--- src/rtl/pcm_fifo.sv ---
// pcm_fifo: first-word-fall-through sample buffer between the FIR output and
// the SPI slave. Pops on a synchronized rising edge of the MCU acknowledge.
module pcm_fifo #(
  parameter int unsigned DEPTH = 16,
  parameter int unsigned WIDTH = 16
) (
  input  logic                     clk,
  input  logic                     reset_n,
  input  logic [WIDTH-1:0]         din,
  input  logic                     din_valid,
  input  logic                     sdone,
  output logic [WIDTH-1:0]         dout,
  output logic                     data_ready,
  output logic [$clog2(DEPTH):0]   level,
  output logic                     overflow,
  output logic                     underflow,
  output logic [7:0]               drop_count
);

  localparam int unsigned AW = $clog2(DEPTH);
  localparam int unsigned LW = AW + 1;

  logic [WIDTH-1:0] mem [DEPTH];

  logic [AW-1:0]    wr_ptr_q, wr_ptr_d;
  logic [AW-1:0]    rd_ptr_q, rd_ptr_d;
  logic [LW-1:0]    level_q, level_d;
  logic [WIDTH-1:0] dout_q, dout_d;
  logic             rdy_q, rdy_d;
  logic             ovf_q, ovf_d;
  logic             unf_q, unf_d;
  logic [7:0]       drop_q, drop_d;

  // sdone synchronizer, edge-detect delay flop, and a warm-up chain that marks
  // when s3 holds a genuine post-reset sample (blocks a pop from an sdone that
  // was already high while reset was asserted).
  logic             s1_q, s2_q, s3_q;
  logic [2:0]       live_q;

  logic pop, full, empty, pop_ok, wr_ok, drop;

  assign pop    = s2_q & ~s3_q & live_q[2];
  assign full   = (level_q == LW'(DEPTH));
  assign empty  = (level_q == '0);
  assign pop_ok = pop & ~empty;
  assign wr_ok  = din_valid & (~full | pop);
  assign drop   = din_valid & full & ~pop;

  // Next-state for pointers, level, head word and status.
  always_comb begin
    wr_ptr_d = wr_ptr_q;
    rd_ptr_d = rd_ptr_q;
    level_d  = level_q;
    dout_d   = dout_q;
    ovf_d    = ovf_q;
    unf_d    = unf_q;
    drop_d   = drop_q;

    if (wr_ok)  wr_ptr_d = wr_ptr_q + AW'(1);
    if (pop_ok) rd_ptr_d = rd_ptr_q + AW'(1);

    case ({wr_ok, pop_ok})
      2'b10:   level_d = level_q + LW'(1);
      2'b01:   level_d = level_q - LW'(1);
      default: level_d = level_q;
    endcase

    if (pop_ok) begin
      if (level_q == LW'(1)) dout_d = wr_ok ? din : '0;
      else                   dout_d = mem[rd_ptr_q + AW'(1)];
    end else if (wr_ok && empty) begin
      dout_d = din;
    end

    if (drop) begin
      ovf_d = 1'b1;
      if (drop_q != 8'hFF) drop_d = drop_q + 8'd1;
    end
    if (pop && empty) unf_d = 1'b1;

    rdy_d = (level_d != '0);
  end

  // Sample storage; contents are don't-care after reset.
  always_ff @(posedge clk) begin
    if (wr_ok) mem[wr_ptr_q] <= din;
  end

  // State registers.
  always_ff @(posedge clk or negedge reset_n) begin
    if (!reset_n) begin
      wr_ptr_q <= '0;
      rd_ptr_q <= '0;
      level_q  <= '0;
      dout_q   <= '0;
      rdy_q    <= 1'b0;
      ovf_q    <= 1'b0;
      unf_q    <= 1'b0;
      drop_q   <= '0;
      s1_q     <= 1'b0;
      s2_q     <= 1'b0;
      s3_q     <= 1'b0;
      live_q   <= '0;
    end else begin
      wr_ptr_q <= wr_ptr_d;
      rd_ptr_q <= rd_ptr_d;
      level_q  <= level_d;
      dout_q   <= dout_d;
      rdy_q    <= rdy_d;
      ovf_q    <= ovf_d;
      unf_q    <= unf_d;
      drop_q   <= drop_d;
      s1_q     <= sdone;
      s2_q     <= s1_q;
      s3_q     <= s2_q;
      live_q   <= {live_q[1:0], 1'b1};
    end
  end

  assign dout       = dout_q;
  assign data_ready = rdy_q;
  assign level      = level_q;
  assign overflow   = ovf_q;
  assign underflow  = unf_q;
  assign drop_count = drop_q;

endmodule

--- config.mk ---
export PLATFORM = asap7
export DESIGN_NAME = pcm_fifo
export DESIGN_NICKNAME = d
export VERILOG_FILES = /design/src/rtl/pcm_fifo.sv
export SDC_FILE = /design/constraint.sdc
export NUM_CORES = 1
export LEC_CHECK = 0
export BUFFER_PORTS_ARGS = -buffer_cell BUFx4_ASAP7_75t_R
export CORE_MARGIN = 0.75
export CORE_UTILIZATION = 25
export CORNER = BC
export CTS_CLUSTER_SIZE = 12
export DETAILED_ROUTE_END_ITERATION = 8
export GPL_TIMING_DRIVEN = 1
export PLACE_DENSITY_LB_ADDON = 0.15
export SYNTH_ARGS = -nofsm -noshare
export SYNTH_HDL_FRONTEND = slang
export SYNTH_SLANG_ARGS = --single-unit
--- constraint.sdc ---
# times in ps, capacitances in fF
create_clock -name clk -period 434 [get_ports clk]
set_clock_uncertainty 15 [all_clocks]
set_input_delay 21.7 -clock clk [delete_from_list [all_inputs] [get_ports clk]]
set_output_delay 21.7 -clock clk [all_outputs]
set_load 1 [all_outputs]
# ---- After elaboration in Yosys (flattened, before gate mapping)
# Memories as Yosys holds them, arrays and structs flattened.
# Cells that the tools add are included.
dict set report word_totals {
  ff_bits 46
  ramBits 256
  in_bits 20
  out_inout_bits 32
  elab_cells 47
  memories 1
}
dict set report classes {
  n_addsub 5
  n_eq_ne 5
  n_mux 7
  bitwise_logic 11
  reduce_logical 6
}
# name depth word_bits rd rd_ports_with_merged_regs wr line_no
set memory_table {}
lappend memory_table {mem 16 16 1 0 1 23} ;# logic [WIDTH-1:0] mem [DEPTH];
# operator count
set ops {}
lappend ops {{$mux 16} 4}
lappend ops {{$pmux 5 s2} 1}
lappend ops {{$add 4x1->4 const B} 2}
lappend ops {{$add 8x1->8 const B} 1}
lappend ops {{$ne 8x8->1 const B} 1}
lappend ops {{$and 1x1->1} 6}
lappend ops {{$add 5x1->5 const B} 1}
lappend ops {{$eq 5x1->1 const B} 1}
lappend ops {{$eq 5x5->1 const B} 1}
lappend ops {{$logic_not 5->1} 1}
lappend ops {{$reduce_bool 5->1} 1}
lappend ops {{$sub 5x1->5 const B} 1}
lappend ops {{$not 1->1} 4}
lappend ops {{$eq 2x1->1 const B} 1}
lappend ops {{$eq 2x2->1 const B} 1}
lappend ops {{$logic_and 1x1->1} 2}
lappend ops {{$mux 1} 2}
lappend ops {{$reduce_and 2->1} 1}
lappend ops {{$reduce_bool 2->1} 1}
lappend ops {{$or 1x1->1} 1}

# ---- Longest topological paths before layout
# Gate-level depths: netlist of the first run.
dict set report depth {
  word_depth 8
  ltp_mapped 9
}

# ---- Worst setup path after synthesis of the first run
# OpenSTA, ideal clock, no wires.
dict set report synth_timing {
  path_type {register to register}
  start {register level_q[1] (netlist: level[1])}
  end {memory mem[15][12]}
  arrival_time_ps 226.2
  required_time_ps 404.0
  slack_ps 177.8
  stages_incl_launch_ff 10
  path_cell_list {DFFASRHQNx1 > BUFx6f > AND4x2 > OA211x2 > OR4x2 > OR3x1 > BUFx6f > BUFx6f > NAND2x1 > OA21x2}
}
dict set report synth_via {
  elab_chain_len 6
}
# element line_no
set synth_lines {}
lappend synth_lines {{from (decl)} 27} ;# logic [LW-1:0] level_q, level_d;
lappend synth_lines {{from (signal assigned)} 107} ;# level_q <= level_d;
lappend synth_lines {{$eq 5x5->1} 43} ;# assign full = (level_q == LW'(DEPTH));
lappend synth_lines {{$not 1->1} 46} ;# assign wr_ok = din_valid & (~full | pop);
lappend synth_lines {{$or 1x1->1} 46}
lappend synth_lines {{$and 1x1->1} 46}
lappend synth_lines {{$mux 1} 86} ;# if (wr_ok) mem[wr_ptr_q] <= din;
lappend synth_lines {{$mux 1 (not written as such)} 86}
lappend synth_lines {{to (decl)} 23}
# Every way passes these cells.

# ---- Final worst setup path of the first run
dict set report layout_timing {
  start {register level_q[1] (netlist: level[1])}
  end {memory mem[1][12]}
}
# The elaborated chain is that of the path after synthesis.

==> run summary, run 1 <==
Synth warn = 1
Worst vdd ir = 5.05 mV
Die area = 887 µm²
Worst hold stages = 7
IO Count = 52
Main flop type after synthesis = DFFHQNx1
Pin count of the biggest net entering global routing = 47
Max-slew violations = 0
Fraction of layout cells with a size suffix above 1 = 42.9%
CTS Sinks = 302
Clock latency on the worst-skew pair = 76 ps
Setup-failing EPs final = 0
Synth cell types = 36
LEAKAGE = 0.128 µW
DRC errors left = 0
NumNets Final = 1,531
Port-buffer cells = 51
Post-route ant nets = 0
Overall Global Routing Usage = 7.02%
Overflow after GRT = 0
Hold EP = s1_q
Outcome = complete, no violations
Hold Crit Start = sdone
Via density = 7.63
Min Hold Slack = 7.79 ps
Clock buffer depth = 3
CP endpoint kind = flop
Crit path max fanout = 22
Ys async rst share = 15.2%
Die height = 29.8 µm
Post-Syn Area = 200 µm²
Drt pass-1 iters = 4
Hold Crit Class = in2reg
Actual slew at the worst max-slew pin = 185 ps
Final wirelength = 5.32 mm
Sequential-to-total area share from yosys stat = 46.1%
Reg clk slew, reported paths = 10 ps
Wire per inst = 2.98 µm
Pwr/cell area = 27,500 nW/µm²
Worst R2R End = mem[1][12]
Worst path arrival time = 378 ps
Area Growth Syn to Fin = 11.2%
Antenna Cells = 0
Critical Path Source = level[1]
Period minus WS final = 328 ps
CTS tree = done
Final period utilization = 75.7%
Register-to-register setup slack = 106 ps
Slew headroom = 42.3%
Root buffer selected by CTS = BUFx8
Routed vias = 13,600
Req. time, crit path = 484 ps
Final hold vios = 0
Num rows = 104
R2R Path Start = level[1]
Worst setup SP type = flop
Fin Setup TNS = 0 ps
Highest Clock Rate = 3.04 GHz
Global-route wire length before repair = 7.65 mm
Initial drt markers = 320
Unrepaired setup endpoints after global routing = no
# fillers = 3,440
GP Congestion = 0.529
Mapped Cells = 1,405
Die width = 29.8 µm
Core area = 793 µm²
Number of global-route vias before repair = 11,800
H-tree Lvls = 1
Total of max-cap violations = 0
Initial Util = 25.2%
Worst Setup Path Type = reg2reg
Post-DP HPWL = 3.16 mm
CTS Buf Count = 29
Syn_area_per_cell = 0.142 µm²
Synthesized flop and latch total = 302
Reg2Reg Depth = 8
-- where the power goes --
group	internal (µW)	leakage (µW)	switching [µW]
sequential	1960	0.0418	373
clock	630	0.00981	433
combinational	1560	0.0764	1160
-- layout by cell type, fill, tap and decap left out, drive strengths merged --
master	netlist	routed
OA222	6	6
OR5	1	1
OAI22	1	1
AND5	1	1
INV	48	50
TIEHI	1	47
XOR2	1	1
OAI21	18	18
NOR2	11	11
AO21	77	77
AND4	2	2
AO32	27	27
OR4	9	9
AOI21	2	2
XNOR2	15	15
DFFASRHQN	46	46
OA211	26	26
OR3	40	40
BUF	125	197
NAND2	272	272
AOI221	6	6
DFFHQN	256	256
OA22	69	69
OA21	286	286
NOR3	1	1
AND2	32	32
OR2	13	13
AO221	13	13
-- per-layer routing --
metal	global-route usage (%)	share of wire, %	vias to the layer above	routed length (µm)
M1	-	-	5024	-
M2	18.2	46	7915	2460
M3	13.5	46	606	2440
M4	1.31	6.0	78	318
M5	1.11	1.8	2	94
M6	0	0	0	0
M7	0	0	-	0
-- cell type report --
class                           count  area, µm²  area share [%]
Tie cell                           47       2.06           0.924
Clock buffer                       43       9.89            4.44
Inverter                           48       2.13           0.957
Timing Repair Buffer              154       13.2            5.93
Sequential cell                   302       92.1            41.4
Tap cell                          261       7.61            3.42
Multi-Input combinational cell    929       95.2            42.8
Clock inverter                      2      0.292           0.131
-- per-stage QoR --
stage,setup slack [ps],utilization (%),power (µW),cells,cell area (µm²)
floorplan,178,-,4680,1451,202
global placement,114,26.0,5050,1658,206
detailed placement,112,26.0,5040,1658,206
CTS,105,28.0,6150,1785,222
global route,93.1,28.0,6330,1786,222
finish,106,28.0,6120,1786,222
-- registers in the layout, summed over array words and instances (netlist names) --
register / count
data_ready: 1
dout: 16
drop_count: 8
level: 5
live_q: 3
mem: 256
overflow: 1
rd_ptr_q: 4
s1_q: 1
s2_q: 1
s3_q: 1
underflow: 1
wr_ptr_q: 4
-- worst max-delay path by stage --
stage	end	slack, ps	cells after the start
final	mem[1][12]	106	8
after global routing	dout[6]	93	8
after CTS	dout[5]	105	7
after detailed placement	dout[5]	112	7
after global placement	dout[4]	114	8
after floorplan	mem[15][12]	178	9
-- cells by family after synthesis --
group                     after synthesis  synth area share, %
AOI/OAI and AO/OA                     531                 29.4
and+or+nand+nor                       382                 16.9
DFF                                   302                 46.1
buffers and inverters                 173                 6.33
xor gates and xnor gates               16                 1.28
other                                   1               0.0219
-- synth_stat cells, drive strengths merged, types with 6 or more instances --
cell type / instances / area, µm²
NOR2: 11 / 0.962
DFFASRHQN: 46 / 17.4
XNOR2: 15 / 2.41
OA22: 69 / 10.1
AOI221: 6 / 1.22
DFFHQN: 256 / 74.6
NAND2: 272 / 23.8
OA21: 286 / 29.2
OR3: 40 / 3.53
AO221: 13 / 1.90
AO32: 27 / 3.15
BUF: 125 / 10.5
OR4: 9 / 0.948
AND2: 32 / 2.80
OA222: 6 / 1.05
OR2: 13 / 1.14
AO21: 77 / 6.74
OAI21: 18 / 2.10
INV: 48 / 2.13
OA211: 26 / 3.03
-- critical path, stage by stage (launching register included) --
cell and delay (ps):
DFFASRHQNx1 60, AND4x2 28, OA211x2 35, OR3x2 33, OR3x1 54, BUFx6f 33, NAND2x1 14, OA21x2 17
BUFx2 13
-- what timing repair did --
| action | 4_1_cts | 5_1_grt |
|---|---|---|
| hold buffers | 82 | 1 |
| setup buffers | 0 | 0 |
| gates resized for setup | 0 | 0 |
| endpoints found under the hold margin | 327 | 3 |
Power figures use the tool's default switching activity.
==> inputs of run 2 (changes only) <==
Settings changed: ABC_AREA set to 1.
Clock period 434 ps to 325 ps, I/O delays scaled along.
==> run summary, run 2 <==
DP Area = 224 µm² (+8.8%)
Worst vdd ir = 9.75 mV (+93%)
Setup-failing EPs final = 0 (unchanged)
CTS resizes = 0 (unchanged)
CTS Buf Count = 29 (unchanged)
Final hold vios = 0 (unchanged)
Number of global-route vias before repair = 12,600 (+6.6%)
Most flops, register = mem
CTS Sinks = 302 (unchanged)
Post-DP HPWL = 3.76 mm (+19%)
Synth cell types = 33 (-8.3%)
Post-Syn Area = 214 µm² (+6.8%)
Cell accounting for the most synthesized area = DFFHQNx1
Most common cell after layout, fill and taps aside = NAND2x1
Sequential-to-total area share from yosys stat = 43.1% (-2.9 points)
DRC errors left = 0 (unchanged)
Crit path max fanout = 18 (-18%)
Clock latency on the worst-skew pair = 76 ps (about the same)
Worst hold stages = 5 (-2)
Syn_area_per_cell = 0.134 µm² (-5.5%)
Top-count cell post-synth = NAND2x1
DR WL M3 = 2.56 mm (+4.8%)
Mapped Cells = 1,588 (+13%)
Max-slew violations = 0 (unchanged)
Clock buffer depth = 3 (unchanged)
Final wirelength = 5.67 mm (+6.6%)
IO Count = 52 (unchanged)
Wire per inst = 2.79 µm (-6.1%)
Outcome = complete, no violations
Max Used Layer = M5
Via density = 7.02 (-7.9%)
Synth warn = 1 (unchanged)
Overflow after GRT = 0 (unchanged)
Worst setup SP type = flop
Routed vias = 14,300 (+4.6%)
Core area = 852 µm² (+7.4%)
Drt pass-1 iters = 3 (-1)
Pwr/cell area = 35,000 nW/µm² (+27%)
M4 wire len = 313 µm (-1.6%)
Ys async rst share = 15.2% (unchanged)
Synthesized flop and latch total = 302 (unchanged)
Worst Setup Path Type = reg2reg
Area Growth Syn to Fin = 12.8%
Hold Crit Class = in2reg
Fin Setup TNS = 0 ps (unchanged)
M2 WL = 2.71 mm (+10%)
Slew headroom = 46.0% (+3.8 points)
Min Hold Slack = 4.35 ps (-3.44 ps)
Die area = 944 µm² (+6.5%)
Root buffer selected by CTS = BUFx8
Most frequent cells in the layout = 265 x NAND2x1, 256 x DFFHQNx1, 222 x OA21x2, 148 x NOR2x1, 140 x INVx1
CP endpoint kind = flop
Unrepaired setup endpoints after global routing = no
GP Congestion = 0.538 (+1.9%)
Fraction of layout cells with a size suffix above 1 = 30.6% (-12 points)
Dpl ws = 39.8 ps (-71.8 ps)
Reg2Reg Depth = 10 (+2)
H-tree Lvls = 1 (unchanged)
Main flop type after synthesis = DFFHQNx1
NumNets Final = 1,769 (+16%)
Synth top area cells = DFFHQNx1 35%, NAND2x1 11%, OA21x2 11%
Antenna Cells = 0 (unchanged)
Final instance area = 241 µm² (+8.3%)
Die height = 30.7 µm (+3.2%)
Port-buffer cells = 51 (unchanged)
Final period utilization = 92.1% (+16 points)
Pin count of the biggest net entering global routing = 47 (unchanged)
Overall Global Routing Usage = 7.22% (+0.20 points)
LEAKAGE = 0.140 µW (+9.4%)
CTS tree = done
Worst path arrival time = 345 ps (-33 ps)
Period minus WS final = 299 ps (-29.2 ps)
Share of the synthesized area in the top cell type = 35.0% (-2.4 points)
Num rows = 108 (+3.8%)
Actual slew at the worst max-slew pin = 173 ps (-12.1 ps)
Initial Util = 25.1% (-0.14 points)
Req. time, crit path = 371 ps (-113 ps)
Total of max-cap violations = 0 (unchanged)
Max reg flops = 256 (unchanged)
Die width = 30.7 µm (+3.2%)
Worst Setup Slack, final = 25.8 ps (-79.8 ps)
Global-route wire length before repair = 8.19 mm (+7.0%)
Top cells by count, synth = 265 x NAND2x1, 256 x DFFHQNx1, 222 x OA21x2
Post-route ant nets = 0 (unchanged)
Reg clk slew, reported paths = 11 ps (about the same)
Highest Clock Rate = 3.34 GHz (+9.8%)
Initial drt markers = 271 (-15%)
-- run 2: cell types whose count changed in the layout (fill, tap and decap cells not counted), moves of 26 or more --
cell     previous run  this run
AO22x1              0        46
AOI22x1             0        37
INVx1              46       140
NOR2x1             11       148
OA211x2            26         0
OA21x2            286       222
OA22x2             69        11
OAI21x1            18        70
OR3x1              38         0
-- run 2: timing repair --
item,4_1_cts,5_1_grt
hold endpoints to repair,325,0
hold buffers,93,0
setup buffers,0,0
-- run 2: cells by family after synthesis --
| logic type | synth area share (%) |
|---|---|
| other | 0.0205 |
| XOR/XNOR | 0.826 |
| flip-flops | 43.1 |
| AND/OR/NAND/NOR | 19.7 |
| buffers and inverters | 7.99 |
| AO/OA/AOI/OAI | 28.3 |
-- run 2: per-stage QoR --
| stage | instances | utilization [%] | power, µW |
|---|---|---|---|
| finish | 2029 | 28.3 | 8430 |
| floorplan | 1634 | - | 6400 |
| global placement | 1896 | 26.3 | 7030 |
| detailed placement | 1896 | 26.3 | 7020 |
| CTS | 2029 | 28.3 | 8480 |
| global route | 2029 | 28.3 | 8740 |
-- run 2: layout make-up --
cell class	count	area, µm²
Tie cell	47	2.06
Tap cell	271	7.90
Multi-Input combinational cell	1019	104
Clock inverter	1	0.146
Timing Repair Buffer	200	17.9
Inverter	150	6.75
Fill cell	3800	611
Sequential cell	302	92.1
Clock buffer	39	9.59
-- run 2: layer usage --
metal / global-route usage, % / up-vias
M2: 19.0 / 8259
M6: 0 / 0
M3: 13.7 / 450
M1: - / 5469
M4: 1.58 / 75
M7: 0 / -
M5: 0.945 / 0
-- run 2: where the power goes --
| group | switching (µW) | leakage (µW) | internal [µW] |
|---|---|---|---|
| clock network | 567 | 0.00950 | 819 |
| logic | 2170 | 0.0877 | 1860 |
| registers | 420 | 0.0428 | 2590 |
-- run 2: path summary, 6_finish.rpt --
check                              to  slack (ps)       from
max in group asynchronous     dout[9]         245    reset_n
hold / removal             mem[9][14]           4    din[14]
setup / recovery           mem[3][15]          26   level[0]
min in group asynchronous    overflow           7    reset_n
setup reg to reg           mem[3][15]          26   level[0]
hold reg to reg             live_q[2]          10  live_q[1]
-- run 2: worst max-delay path, stage by stage (launching register included) --
cell,delay (ps)
DFFASRHQNx1,57
NAND2x2,22
NOR2x2,15
AOI21x1,31
NAND2x2,20
NOR2x2,26
NAND2x2,14
BUFx3,26
NAND2x1,15
OA21x2,17
BUFx2,12
==> inputs of run 3 (changes only) <==
Settings changed: CORE_UTILIZATION 25 to 62.
==> run summary, run 3 (synthesis results as in run 2) <==
Max reg flops = 256 (unchanged)
Post-DP HPWL = 3.20 mm (-15%)
Final period utilization = 89.0% (-3.0 points)
Unrepaired setup endpoints after global routing = no
Worst vdd ir = 9.40 mV (-3.6%)
Post-route ant nets = 0 (unchanged)
Setup bufs post-CTS = 0 (unchanged)
LEAKAGE = 0.135 µW (-3.8%)
Pwr/cell area = 34,800 nW/µm² (-0.58%)
Clock latency on the worst-skew pair = 72 ps (-4 ps)
Core area = 340 µm² (-60%)
H-tree Lvls = 2 (+1)
CP endpoint kind = flop
Most flops, register = mem
Slew headroom = 37.5% (-8.5 points)
Die width = 20.1 µm (-35%)
Fin Setup TNS = 0 ps (unchanged)
Overall Global Routing Usage = 14.7% (+7.5 points)
Hold Crit Class = in2reg
Root buffer selected by CTS = BUFx4
Setup-failing EPs final = 0 (unchanged)
Die height = 20.1 µm (-35%)
Area of the multi-input gates = 104 µm² (unchanged)
Final wirelength = 4.92 mm (-13%)
Fraction of layout cells with a size suffix above 1 = 30.4% (-0.22 points)
Overflow after GRT = 0 (unchanged)
Port-buffer cells = 51 (unchanged)
Drt pass-1 iters = 4 (+1)
DP Area = 219 µm² (-2.5%)
Worst path arrival time = 330 ps (-16 ps)
Wire per inst = 2.60 µm (-6.9%)
GP Congestion = 0.603 (+12%)
Most common cell after layout, fill and taps aside = NAND2x1
Crit path max fanout = 44 (+26)
Max-slew violations = 0 (unchanged)
Reg clk slew, reported paths = 12 ps (about the same)
Final hold vios = 0 (unchanged)
Routed vias = 14,800 (+3.6%)
Pin count of the biggest net entering global routing = 67 (+43%)
Num rows = 68 (-37%)
CTS tree = done
Antenna Cells = 0 (unchanged)
Area Growth Syn to Fin = 9.26%
Die area = 402 µm² (-57%)
Register-to-register setup slack = 36 ps (+10 ps)
Most frequent cells in the layout = 265 x NAND2x1, 256 x DFFHQNx1, 222 x OA21x2, 148 x NOR2x1, 141 x INVx1
Via density = 7.81 (+11%)
# fillers = 1,741 (-54%)
Total of max-cap violations = 0 (unchanged)
NumNets Final = 1,748 (-1.2%)
Global-route wire length before repair = 7.38 mm (-9.9%)
CTS Buf Count = 36 (+24%)
Worst Setup Path Type = reg2reg
Period minus WS final = 289 ps (-9.89 ps)
Initial drt markers = 373 (+38%)
IO Count = 52 (unchanged)
CTS Sinks = 302 (unchanged)
Req. time, crit path = 365 ps (-6 ps)
Final instance area = 233 µm² (-3.1%)
Highest Clock Rate = 3.46 GHz (+3.4%)
FF/Latch Area = 92.1 µm² (unchanged)
Worst setup SP type = flop
Clock buffer depth = 3 (unchanged)
DRC errors left = 0 (unchanged)
Initial Util = 62.8% (+38 points)
Outcome = complete, no violations
Actual slew at the worst max-slew pin = 200 ps (+27.4 ps)
Number of global-route vias before repair = 12,800 (+1.1%)
==> run 3: layer usage <==
layer,routed length [µm],vias up,GRT usage [%]
M1,-,5444,-
M7,0,-,0
M5,103,10,2.36
M3,2310,1052,28.8
M4,701,114,4.36
M6,7,0,0
M2,1790,8150,36.5
==> run 3: critical path: stages (launching register included) <==
cell	delay, ps
DFFASRHQNx1	63
NOR2x2	16
XOR2x2	46
INVx5	29
NAND2x1	30
OAI21x1	11
OAI21x1	14
OAI21x1	11
NAND2x1	9
==> run 3: layout make-up <==
cell class              count  share of cell area, %
clock inverters             4                  0.125
repair buffers            172                   6.63
clock buffers              60                   3.59
tie cells                  47                  0.881
inverters                 150                   2.89
well taps                 136                   1.70
flip-flops and latches    302                   39.5
multi-input cells        1019                   44.7
==> run 3: power by group <==
part	leakage, µW	switching (µW)	internal, µW
registers	0.0428	426	2580
clock network	0.00707	516	626
logic	0.0848	2130	1840
total	0.135	3070	5050
==> run 3: stage by stage <==
stage               setup slack [ps]  power [µW]  hold WS (ps)  util [%]  cells
global placement                53.9        6870          7.51      64.3   1744
detailed placement              52.1        6900          7.52      64.3   1744
global route                    27.9        8340         0.146      68.6   1890
floorplan                       78.2        6400         -15.7         -   1634
finish                          35.6        8120          2.36      68.6   1890
CTS                             44.7        8070        0.0193      68.6   1887
==> run 3: worst paths after layout <==
kind / start / end / cells after the start
worst max-delay path: rd_ptr_q[1] / dout[7] / 8
worst min-delay path: din_valid / overflow / 7
worst max register to register: rd_ptr_q[1] / dout[7] / 8
worst min register to register: live_q[0] / live_q[1] / 1
max in group asynchronous: reset_n / dout[7] / 5
min in group asynchronous: reset_n / level[1] / 5
==> run 3: repair_timing <==
action,in CTS,in global routing
endpoints found under the setup margin,0,0
gates resized for setup,0,0
endpoints found under the hold margin,317,16
hold buffers,79,3
